--- src/rtl/mips_pkg.sv ---
// Shared encodings for the execute stage: ALU opcodes, multiply/divide FSM
// states and the bit positions inside the 5-bit MEM/WB control bundle.
package mips_pkg;

    typedef enum logic [4:0] {
        ALU_ADD   = 5'd0,
        ALU_SUB   = 5'd1,
        ALU_AND   = 5'd2,
        ALU_OR    = 5'd3,
        ALU_XOR   = 5'd4,
        ALU_NOR   = 5'd5,
        ALU_SLT   = 5'd6,
        ALU_SLTU  = 5'd7,
        ALU_SLL   = 5'd8,
        ALU_SRL   = 5'd9,
        ALU_SRA   = 5'd10,
        ALU_LUI   = 5'd11,
        ALU_MFHI  = 5'd12,
        ALU_MFLO  = 5'd13,
        ALU_MULT  = 5'd14,
        ALU_MULTU = 5'd15,
        ALU_DIV   = 5'd16,
        ALU_DIVU  = 5'd17
    } alu_op_e;

    typedef enum logic [1:0] {
        MD_IDLE = 2'd0,
        MD_BUSY = 2'd1,
        MD_DONE = 2'd2
    } md_state_e;

    localparam int MEM_READ  = 4;
    localparam int MEM_WRITE = 3;
    localparam int WB_MSB    = 2;
    localparam int WB_LSB    = 0;

    function automatic logic is_muldiv(input alu_op_e op);
        return (op == ALU_MULT) || (op == ALU_MULTU) ||
               (op == ALU_DIV)  || (op == ALU_DIVU);
    endfunction

endpackage

--- src/rtl/muldiv_unit.sv ---
// Iterative shift-add multiplier / restoring divider with HI/LO registers.
// One bit per cycle on magnitudes; signs are re-applied when entering DONE.
module muldiv_unit
    import mips_pkg::*;
#(
    parameter int WIDTH     = 32,
    parameter int MD_CYCLES = 32
) (
    input  logic             clk,
    input  logic             reset,
    input  logic             start,
    input  logic             op_signed,
    input  logic             op_div,
    input  logic [WIDTH-1:0] a,
    input  logic [WIDTH-1:0] b,
    output logic             busy,
    output logic [WIDTH-1:0] hi,
    output logic [WIDTH-1:0] lo
);

    localparam int CW = $clog2(MD_CYCLES);

    md_state_e        state;
    logic [CW-1:0]    cnt;
    logic [WIDTH-1:0] acc_hi, acc_lo, opnd, a_orig;
    logic [WIDTH-1:0] res_hi, res_lo;
    logic             is_div, neg_q, neg_r, div_zero;

    logic signed [WIDTH-1:0] a_s, b_s;
    logic [WIDTH-1:0]        a_mag, b_mag;

    logic [WIDTH:0]       add_sum;
    logic [WIDTH:0]       rem_sh;
    logic                 rem_ge;
    logic [WIDTH-1:0]     rem_diff;
    logic [WIDTH-1:0]     nxt_hi, nxt_lo;
    logic [2*WIDTH-1:0]   prod, prod_fix;
    logic [WIDTH-1:0]     fin_hi, fin_lo;

    assign a_s   = a;
    assign b_s   = b;
    assign a_mag = (op_signed && a_s < 0) ? -a : a;
    assign b_mag = (op_signed && b_s < 0) ? -b : b;
    assign busy  = (state != MD_IDLE);

    always_comb begin
        add_sum  = {1'b0, acc_hi} + (acc_lo[0] ? {1'b0, opnd} : '0);
        rem_sh   = {acc_hi, acc_lo[WIDTH-1]};
        rem_ge   = (rem_sh >= {1'b0, opnd});
        rem_diff = rem_sh[WIDTH-1:0] - opnd;
        if (is_div) begin
            nxt_hi = rem_ge ? rem_diff : rem_sh[WIDTH-1:0];
            nxt_lo = {acc_lo[WIDTH-2:0], rem_ge};
        end else begin
            nxt_hi = add_sum[WIDTH:1];
            nxt_lo = {add_sum[0], acc_lo[WIDTH-1:1]};
        end
        prod     = {nxt_hi, nxt_lo};
        prod_fix = neg_q ? -prod : prod;
        if (!is_div) begin
            fin_hi = prod_fix[2*WIDTH-1:WIDTH];
            fin_lo = prod_fix[WIDTH-1:0];
        end else if (div_zero) begin
            fin_hi = a_orig;
            fin_lo = '1;
        end else begin
            fin_hi = neg_r ? -nxt_hi : nxt_hi;
            fin_lo = neg_q ? -nxt_lo : nxt_lo;
        end
    end

    always_ff @(posedge clk) begin
        if (reset) begin
            state <= MD_IDLE;
            cnt   <= '0;
            hi    <= '0;
            lo    <= '0;
        end else begin
            case (state)
                MD_IDLE: begin
                    if (start) begin
                        state    <= MD_BUSY;
                        cnt      <= '0;
                        is_div   <= op_div;
                        acc_hi   <= '0;
                        acc_lo   <= op_div ? a_mag : b_mag;
                        opnd     <= op_div ? b_mag : a_mag;
                        a_orig   <= a;
                        neg_q    <= op_signed & (a[WIDTH-1] ^ b[WIDTH-1]);
                        neg_r    <= op_signed & a[WIDTH-1];
                        div_zero <= (b == '0);
                    end
                end
                MD_BUSY: begin
                    acc_hi <= nxt_hi;
                    acc_lo <= nxt_lo;
                    cnt    <= cnt + 1'b1;
                    if (cnt == CW'(MD_CYCLES - 1)) begin
                        state  <= MD_DONE;
                        res_hi <= fin_hi;
                        res_lo <= fin_lo;
                    end
                end
                MD_DONE: begin
                    hi    <= res_hi;
                    lo    <= res_lo;
                    state <= MD_IDLE;
                end
                default: state <= MD_IDLE;
            endcase
        end
    end

endmodule

--- src/rtl/execute_stage.sv ---
// Execute stage: ALU, multiply/divide unit and the EX/MEM pipeline register.
// The mul/div unit stalls ID/EX while busy; issue slots it blocks become bubbles.
module execute_stage
    import mips_pkg::*;
#(
    parameter int WIDTH     = 32,
    parameter int MD_CYCLES = 32
) (
    input  logic             clk,
    input  logic             reset,
    input  logic             in_valid,
    input  logic             flush,
    input  logic [4:0]       alu_op,
    input  logic [WIDTH-1:0] op_a,
    input  logic [WIDTH-1:0] op_b,
    input  logic [WIDTH-1:0] imm,
    input  logic             alu_src,
    input  logic [4:0]       shamt,
    input  logic [9:0]       RegEx,
    input  logic [4:0]       control_signals_EX,
    output logic [WIDTH-1:0] Mem_Addr,
    output logic [WIDTH-1:0] Mem_Data,
    output logic [9:0]       RegMem,
    output logic [4:0]       control_signals_MEM,
    output logic             stall
);

    alu_op_e                 op_p0;
    logic                    vld_p0, md_issue_p0, load_p0;
    logic [WIDTH-1:0]        opb_p0, alu_p0;
    logic signed [WIDTH-1:0] a_s_p0, b_s_p0;
    logic [WIDTH-1:0]        hi, lo;
    logic                    md_busy;

    assign op_p0       = alu_op_e'(alu_op);
    assign vld_p0      = in_valid & ~flush & ~stall;
    assign md_issue_p0 = vld_p0 & is_muldiv(op_p0);
    assign load_p0     = vld_p0 & ~md_issue_p0;
    assign stall       = md_busy;

    assign opb_p0 = alu_src ? imm : op_b;
    assign a_s_p0 = op_a;
    assign b_s_p0 = opb_p0;

    always_comb begin
        alu_p0 = '0;
        case (op_p0)
            ALU_ADD:  alu_p0 = op_a + opb_p0;
            ALU_SUB:  alu_p0 = op_a - opb_p0;
            ALU_AND:  alu_p0 = op_a & opb_p0;
            ALU_OR:   alu_p0 = op_a | opb_p0;
            ALU_XOR:  alu_p0 = op_a ^ opb_p0;
            ALU_NOR:  alu_p0 = ~(op_a | opb_p0);
            ALU_SLT:  alu_p0 = {{(WIDTH-1){1'b0}}, (a_s_p0 < b_s_p0)};
            ALU_SLTU: alu_p0 = {{(WIDTH-1){1'b0}}, (op_a < opb_p0)};
            ALU_SLL:  alu_p0 = opb_p0 << shamt;
            ALU_SRL:  alu_p0 = opb_p0 >> shamt;
            ALU_SRA:  alu_p0 = b_s_p0 >>> shamt;
            ALU_LUI:  alu_p0 = {imm[15:0], 16'h0000};
            ALU_MFHI: alu_p0 = hi;
            ALU_MFLO: alu_p0 = lo;
            default:  alu_p0 = '0;
        endcase
    end

    muldiv_unit #(
        .WIDTH    (WIDTH),
        .MD_CYCLES(MD_CYCLES)
    ) u_muldiv (
        .clk      (clk),
        .reset    (reset),
        .start    (md_issue_p0),
        .op_signed((op_p0 == ALU_MULT) || (op_p0 == ALU_DIV)),
        .op_div   ((op_p0 == ALU_DIV) || (op_p0 == ALU_DIVU)),
        .a        (op_a),
        .b        (op_b),
        .busy     (md_busy),
        .hi       (hi),
        .lo       (lo)
    );

    // EX/MEM boundary
    always_ff @(posedge clk) begin
        if (reset) begin
            Mem_Addr            <= '0;
            Mem_Data            <= '0;
            RegMem              <= '0;
            control_signals_MEM <= '0;
        end else if (load_p0) begin
            Mem_Addr            <= alu_p0;
            Mem_Data            <= op_b;
            RegMem              <= RegEx;
            control_signals_MEM <= control_signals_EX;
        end else begin
            control_signals_MEM <= '0;
        end
    end

endmodule

--- config.mk ---
export PLATFORM = ihp-sg13g2
export DESIGN_NAME = execute_stage
export DESIGN_NICKNAME = d
export VERILOG_FILES = /design/src/rtl/mips_pkg.sv /design/src/rtl/muldiv_unit.sv /design/src/rtl/execute_stage.sv
export SDC_FILE = /design/constraint.sdc
export NUM_CORES = 2
export LEC_CHECK = 0
export BUFFER_PORTS_ARGS = -buffer_cell sg13g2_buf_4
export CORE_MARGIN = 17
export CORE_UTILIZATION = 58
export DETAILED_ROUTE_END_ITERATION = 8
export HOLD_SLACK_MARGIN = 0.05
export PLACE_DENSITY = 0.8
export SYNTH_ARGS = -nofsm -noshare
export SYNTH_HDL_FRONTEND = slang
export SYNTH_SLANG_ARGS = --single-unit
--- constraint.sdc ---
create_clock -name clk -period 3.25 [get_ports clk]
set_input_delay 0.4875 -clock clk [delete_from_list [all_inputs] [get_ports clk]]
set_output_delay 0.4875 -clock clk [all_outputs]
set_load 0.03 [all_outputs]
* Word-level counts from Yosys, hierarchy flattened
Index checks and enable logic that the tools add are counted.
Storage, ports and cells: bits in registers 346, latch bits 0, RAM bits 0, ROM bits 0, input bits 126, output and inout port bits 80, word-level logic and storage cells 118, memories kept 0
Cells by class: add/subtract/negate cells 10, multipliers 0, divide/modulo/power cells 0, order comparisons 5, equal/unequal tests 22, shifts and indexed selects 3, multiplexer cells 26, bitwise logic cells 16, reductions and logical operators 18
Operators by type and width (count):
- 32-bit two-way mux | 17
- 32-bit one-hot mux with 14 select lines | 1
- 32-bit negator | 4
- 32-bit one-hot mux with 2 select lines | 2
- 32-bit by 1-bit less-than comparator with 1-bit output (second input constant) | 2
- 32-bit less-than comparator | 2
- 64-bit two-way mux | 1
- 64-bit negator | 1
- 32-bit subtractor | 2
- 5-bit by 4-bit == test with 1-bit output (second input constant) | 8
- 32-bit by 33-bit adder with 33-bit output | 1
- 33-bit by 32-bit >= comparator with 1-bit output | 1
- 32-bit adder | 1
- 32-bit bitwise AND | 1
- 32-bit zero test | 1
- 32-bit NOT | 1
- 32-bit OR | 1
- 32-bit by 5-bit left shift with 32-bit output | 1
- 32-bit by 5-bit right shift with 32-bit output | 1
- 32-bit by 5-bit >>> shifter with 32-bit output | 1
- 32-bit bitwise XOR | 1
- 5-bit by 3-bit == test with 1-bit output (second input constant) | 4
- 5-bit == test (second input constant) | 3
- 5-bit by 2-bit == test with 1-bit output (second input constant) | 2
- 21 further kinds | 40

* Depth between registers and ports, before layout
depth after elaboration 9, mapped depth 28, gate-level depth less buffers 18

* Modules after synthesis
From an unflattened synthesis, not the netlist that was laid out.
Second synthesis, totals: cell total of the unflattened synthesis 5068, area total of the unflattened synthesis 63562.9 um^2
By module, submodules not included:
- muldiv_unit | times used 1, cells each 3098, area an instance 40831.2 um^2, sequential area each 13080.0 um^2
- execute_stage | times used 1, cells each 1970, area an instance 22731.6 um^2, sequential area each 3870.1 um^2

* Worst setup path before layout
OpenSTA, ideal clock, no wires.
path type reg-to-reg, start register u_muldiv.acc_hi[0], end register u_muldiv.res_hi[26], setup time 0.122 ns, arrival time 3.151 ns, required time 3.128 ns, setup slack -0.023 ns, stages on the path, launching flop included 28, buffers on the path 9, period minus slack after synthesis 3.273 ns, cells stage by stage dfrbpq_1 -> buf_8 -> nand2b_2 -> a221oi_1 -> nand3b_1 -> a221oi_1 -> buf_2 -> nand2b_2 -> a221oi_1 -> buf_4 -> a21o_1 -> buf_8 -> buf_16 -> a221oi_1 -> xnor2_1 -> nand4_1 -> a221oi_1 -> buf_8 -> and3_2 -> buf_8 -> nand4_1 -> buf_4 -> nand2b_1 -> buf_4 -> o21ai_1 -> xor2_1 -> mux2_1 -> mux2_1
Between the ends: longest elaborated chain between the ends 7, elaborated cells between the ends (all ways) 12, those cells by class 4 x add/sub; 1 x order compare; 7 x mux
Ends and longest elaborated chain:
- from (decl) | RTL line muldiv_unit.sv:25 | logic [WIDTH-1:0] acc_hi, acc_lo, opnd, a_orig;
- from (signal assigned) | RTL line muldiv_unit.sv:95 | acc_hi <= nxt_hi;
- 32-bit subtractor or 33-bit by 32-bit >= comparator with 1-bit output (tied branches) | RTL line muldiv_unit.sv:50, muldiv_unit.sv:49
- 32-bit two-way mux | RTL line muldiv_unit.sv:52 | nxt_hi = rem_ge ? rem_diff : rem_sh[WIDTH-1:0];
- 32-bit two-way mux | RTL line muldiv_unit.sv:51 | if (is_div) begin
- 32-bit negator | RTL line muldiv_unit.sv:67 | fin_hi = neg_r ? -nxt_hi : nxt_hi;
- 32-bit two-way mux | RTL line muldiv_unit.sv:67
- 32-bit two-way mux | RTL line muldiv_unit.sv:63 | end else if (div_zero) begin
- 32-bit two-way mux * | RTL line muldiv_unit.sv:60 | if (!is_div) begin
- to (signal assigned) | RTL line muldiv_unit.sv:100 | res_hi <= fin_hi;
- to (decl) | RTL line muldiv_unit.sv:26 | logic [WIDTH-1:0] res_hi, res_lo;
Mark *: on every way between the ends. The rest lies on a longest branch, timed or not. A chain may end at the register's enable or synchronous reset.

* Worst setup path after layout
start register u_muldiv.opnd[15], end register u_muldiv.res_hi[24]
Between the ends: longest elaborated chain between the ends 7, elaborated cells between the ends (all ways) 13, those cells by class 4 x add/sub; 1 x order compare; 8 x mux
Ends and longest elaborated chain:
- from (decl) | RTL line muldiv_unit.sv:25
- from (signal assigned) | RTL line muldiv_unit.sv:87 | opnd <= op_div ? b_mag : a_mag;
- 32-bit two-way mux, or another cell as far along | RTL line muldiv_unit.sv:47 | add_sum = {1'b0, acc_hi} + (acc_lo[0] ? {1'b0, opnd} : '0);
- 32-bit by 33-bit adder with 33-bit output or 32-bit two-way mux (tied branches) | RTL line muldiv_unit.sv:47, muldiv_unit.sv:52
- 32-bit two-way mux | RTL line muldiv_unit.sv:51
- 32-bit negator | RTL line muldiv_unit.sv:67
- 32-bit two-way mux | RTL line muldiv_unit.sv:67
- 32-bit two-way mux | RTL line muldiv_unit.sv:63
- 32-bit two-way mux * | RTL line muldiv_unit.sv:60
Marked as above.

==> metrics.txt <==
outcome=finished with violations; failing checks=setup timing; Final Power=~18 mW; Final setup viols=26; number of I/O pins=206; post-DP HPWL=161.2 mm; NetSw=~5.9 mW; via-per-instance ratio=a little under 7; DR WL Metal4=approximately 22 mm; WL/cell=about 33 µm; Leak=about 2300 nW; via count=39978; largest net degree at the start of global routing=9; starting DRC count in detailed routing=3963; critical path endpoint=u_muldiv.res_hi[24]$_DFFE_PP_; row count=84; Gate power share=roughly two fifths; Placement Cell Area=between 60000 and 70000 µm²; FF+latch count, synth=346; clk slew on worst S/H paths=0.03 ns; worst-margin pin slew=slightly below 0.7 ns; Worst-Skew Late Latency=about 0.3 ns; Syn Area/Cell=roughly 13 µm²; DRT Wirelength=between 150 and 200 mm; DR DRC count=0; Hold Vio Cnt, Final=0; pre-CTS setup slack=-0.2777 ns; switching share of power=approximately a third; FILL cells=approximately 5000; clk buf depth=3; initial antenna violation count=0; reg-to-reg slack, setup=-0.36 ns; antenna-violating nets left=0; area of the die=127200 µm²; reg2reg start=u_muldiv.opnd[15]$_DFFE_PP_; WL Metal2=approximately 75 mm; All-Layer GR Usage=between 10% and 20%; crit path from=u_muldiv.opnd[15]$_DFFE_PP_; post-route minimum period=between 3 and 4 ns; fin area=roughly 72000 µm²; DR pass1 iterations=5; synthesized instance count=about 4800; Clock power frac=roughly 22%; Internal=11.76 mW; clk_skew=around 0.013 ns; Crit path required time=3.43 ns; port bufs=a little over 200; die width=356.7 µm; Setup crit end kind=flip-flop; Metal3 routed WL=~93 mm; CTS Sinks=about 350; Num CTS Buffers=53; Synth Cell Area=~60000 µm²; Fin Hold WS=approximately 0.29 ns; first-pass GRT wire length=278.6 mm; Yosys top cell by area=dfrbpq_1; MaxCap Viol Count=0; Power Density=between 200 and 250 nW/µm²; FF-to-FF End=u_muldiv.res_hi[24]$_DFFE_PP_; Peak VDD IR=10390 µV; Core Area=around 100000 µm²; post-synth cell types=41; pins over their fanout limit=0; YS warnings=1; CTS Hold Buffers Added=0; htree depth=3; Layout area overhead=19.52%; min-delay worst type=reg -> reg; Die Ht=356.7 µm; setup ws final=-0.3585 ns; fin crit share=111.0%; register area share after synthesis=between 20 and 30%; highest clock rate=roughly 280 MHz; number of global-route vias before repair=37092; Root Buffer=buf_16; max_slew headroom=roughly three quarters; gp weighted congestion=0.6519; sequential power share=a little under two fifths; Yosys top cell area share=between 20% and 30%; R2R depth=23; share of cells above drive strength 1=8.743%; most frequent cells in the layout=952 x buf_1, 630 x nand2_1, 505 x o21ai_1; nets=between 5000 and 6000; Critical Path Start Type=flip-flop; crit path DAT=approximately 3.8 ns; n_diodes=0; residual overflow from global routing=0; Final Max Tran Viols=0; Crit Path Class=reg -> reg; Critical Path Fanout Max=5; RSZ-0062 raised after global routing=true; Initial Utilization=between 50% and 60%; commonest non-fill, non-tap cell in the layout=buf_1; # Taps=0; Synth area leaders=dfrbpq_1 28%, nand2_1 7.6%, o21ai_1 7.6%, a21oi_1 7.2%, mux2_1 6.7%; CTS tree=done
## routing by layer
metal	vias up	track usage (%)	part of all wire (%)
Metal5	-	1.275	2.7
Metal4	344	2.185	11
Metal3	3114	33.81	48
Metal2	18114	39.70	38
Metal1	18406	-	-
## synthesized netlist by cell type, drive strengths merged
library cell,n
nand2,637
buf,630
o21ai,505
a21oi,479
nor2,397
dfrbpq,346
mux2,224
a22oi,203
xnor2,172
inv,169
nand3,116
xor2,107
nand2b,106
nor3,106
a221oi,96
a21o,90
and2,75
nor2b,72
nand4,55
or2,52
nor4,39
or3,26
mux4,20
nand3b,19
or4,16
and3,15
and4,8
tiehi,1
## cells by family after synthesis
family                 Yosys count  share of synthesized area [%]
multiplexers                   244                          7.994
flip-flops                     346                          28.07
AND/OR/NAND/NOR               1739                          24.21
AO/OA/AOI/OAI                 1373                          22.65
buffers and inverters          799                          10.35
other                            1                        0.01202
XOR/XNOR                       279                          6.707
## metrics by stage
step / util (%) / instances / setup TNS (ns)
after floorplan: - / 5126 / -0.05776
after global placement: 66.97 / 5747 / -1.668
after detailed placement: 66.97 / 5747 / -3.196
after CTS: 69.80 / 5829 / -1.440
after global routing: 70.57 / 5856 / -8.757
final: 70.57 / 5856 / -4.037
## how the worst min path moves through the flow
stage	startpoint	endpoint	slack (ns)	depth (start not counted)
3_5_place_dp	u_muldiv.a_orig[15]$_DFFE_PP_	u_muldiv.a_orig[15]$_DFFE_PP_	0.28	2
4_1_cts	u_muldiv.a_orig[15]$_DFFE_PP_	u_muldiv.a_orig[15]$_DFFE_PP_	0.29	2
6_report	u_muldiv.res_hi[2]$_DFFE_PP_	u_muldiv.res_hi[2]$_DFFE_PP_	0.29	2
5_1_grt	control_signals_EX[2]	control_signals_MEM[2]$_SDFF_PP0_	0.27	2
2_1_floorplan	u_muldiv.a_orig[11]$_DFFE_PP_	u_muldiv.a_orig[11]$_DFFE_PP_	0.26	2
3_3_place_gp	u_muldiv.a_orig[0]$_DFFE_PP_	u_muldiv.a_orig[0]$_DFFE_PP_	0.27	2
## final cells by class
class                      count  area (µm²)  share of cell area (%)
inverter                     169       934.4                   1.295
multi-input combinational   3635       37470                   51.92
clock buffer                  57        2586                   3.583
clock inverter                 2       18.14                 0.02514
sequential                   346       16970                   23.51
tie                          346        2511                   3.479
timing repair buffer        1301       11680                   16.19
## worst max-delay path, stage by stage, from the launching register on
cell,delay [ns]
dfrbpq_2,0.19
nor2b_2,0.09
nor4_2,0.18
nand4_1,0.15
buf_4,0.12
nor4_2,0.23
a221oi_1,0.16
a21o_2,0.22
buf_2,0.10
a221oi_1,0.18
xnor2_1,0.19
nand4_1,0.19
a221oi_1,0.16
buf_2,0.14
and3_2,0.17
nand4_1,0.13
buf_4,0.13
nand2b_2,0.13
buf_2,0.09
buf_2,0.08
o21ai_1,0.10
xnor2_1,0.10
mux2_1,0.14
mux2_1,0.11
## what timing repair did
action / CTS / global route
pin swaps: 36 / 91
setup buffers: 24 / 30
setup endpoints to repair: 26 / 44
resized for setup: 25 / 118
## power by group through the flow
stage | combinational, mW | clock [mW] | sequential, mW
6_report | 7.11 | 3.94 | 6.59
5_1_grt | 7.56 | 4.07 | 6.62
4_1_cts | 6.58 | 3.90 | 6.57
3_5_place_dp | 6.46 | 0 | 6.61
3_3_place_gp | 6.33 | 0 | 6.59
2_1_floorplan | 4.55 | 0 | 6.49
Power figures use the tool's default switching activity.
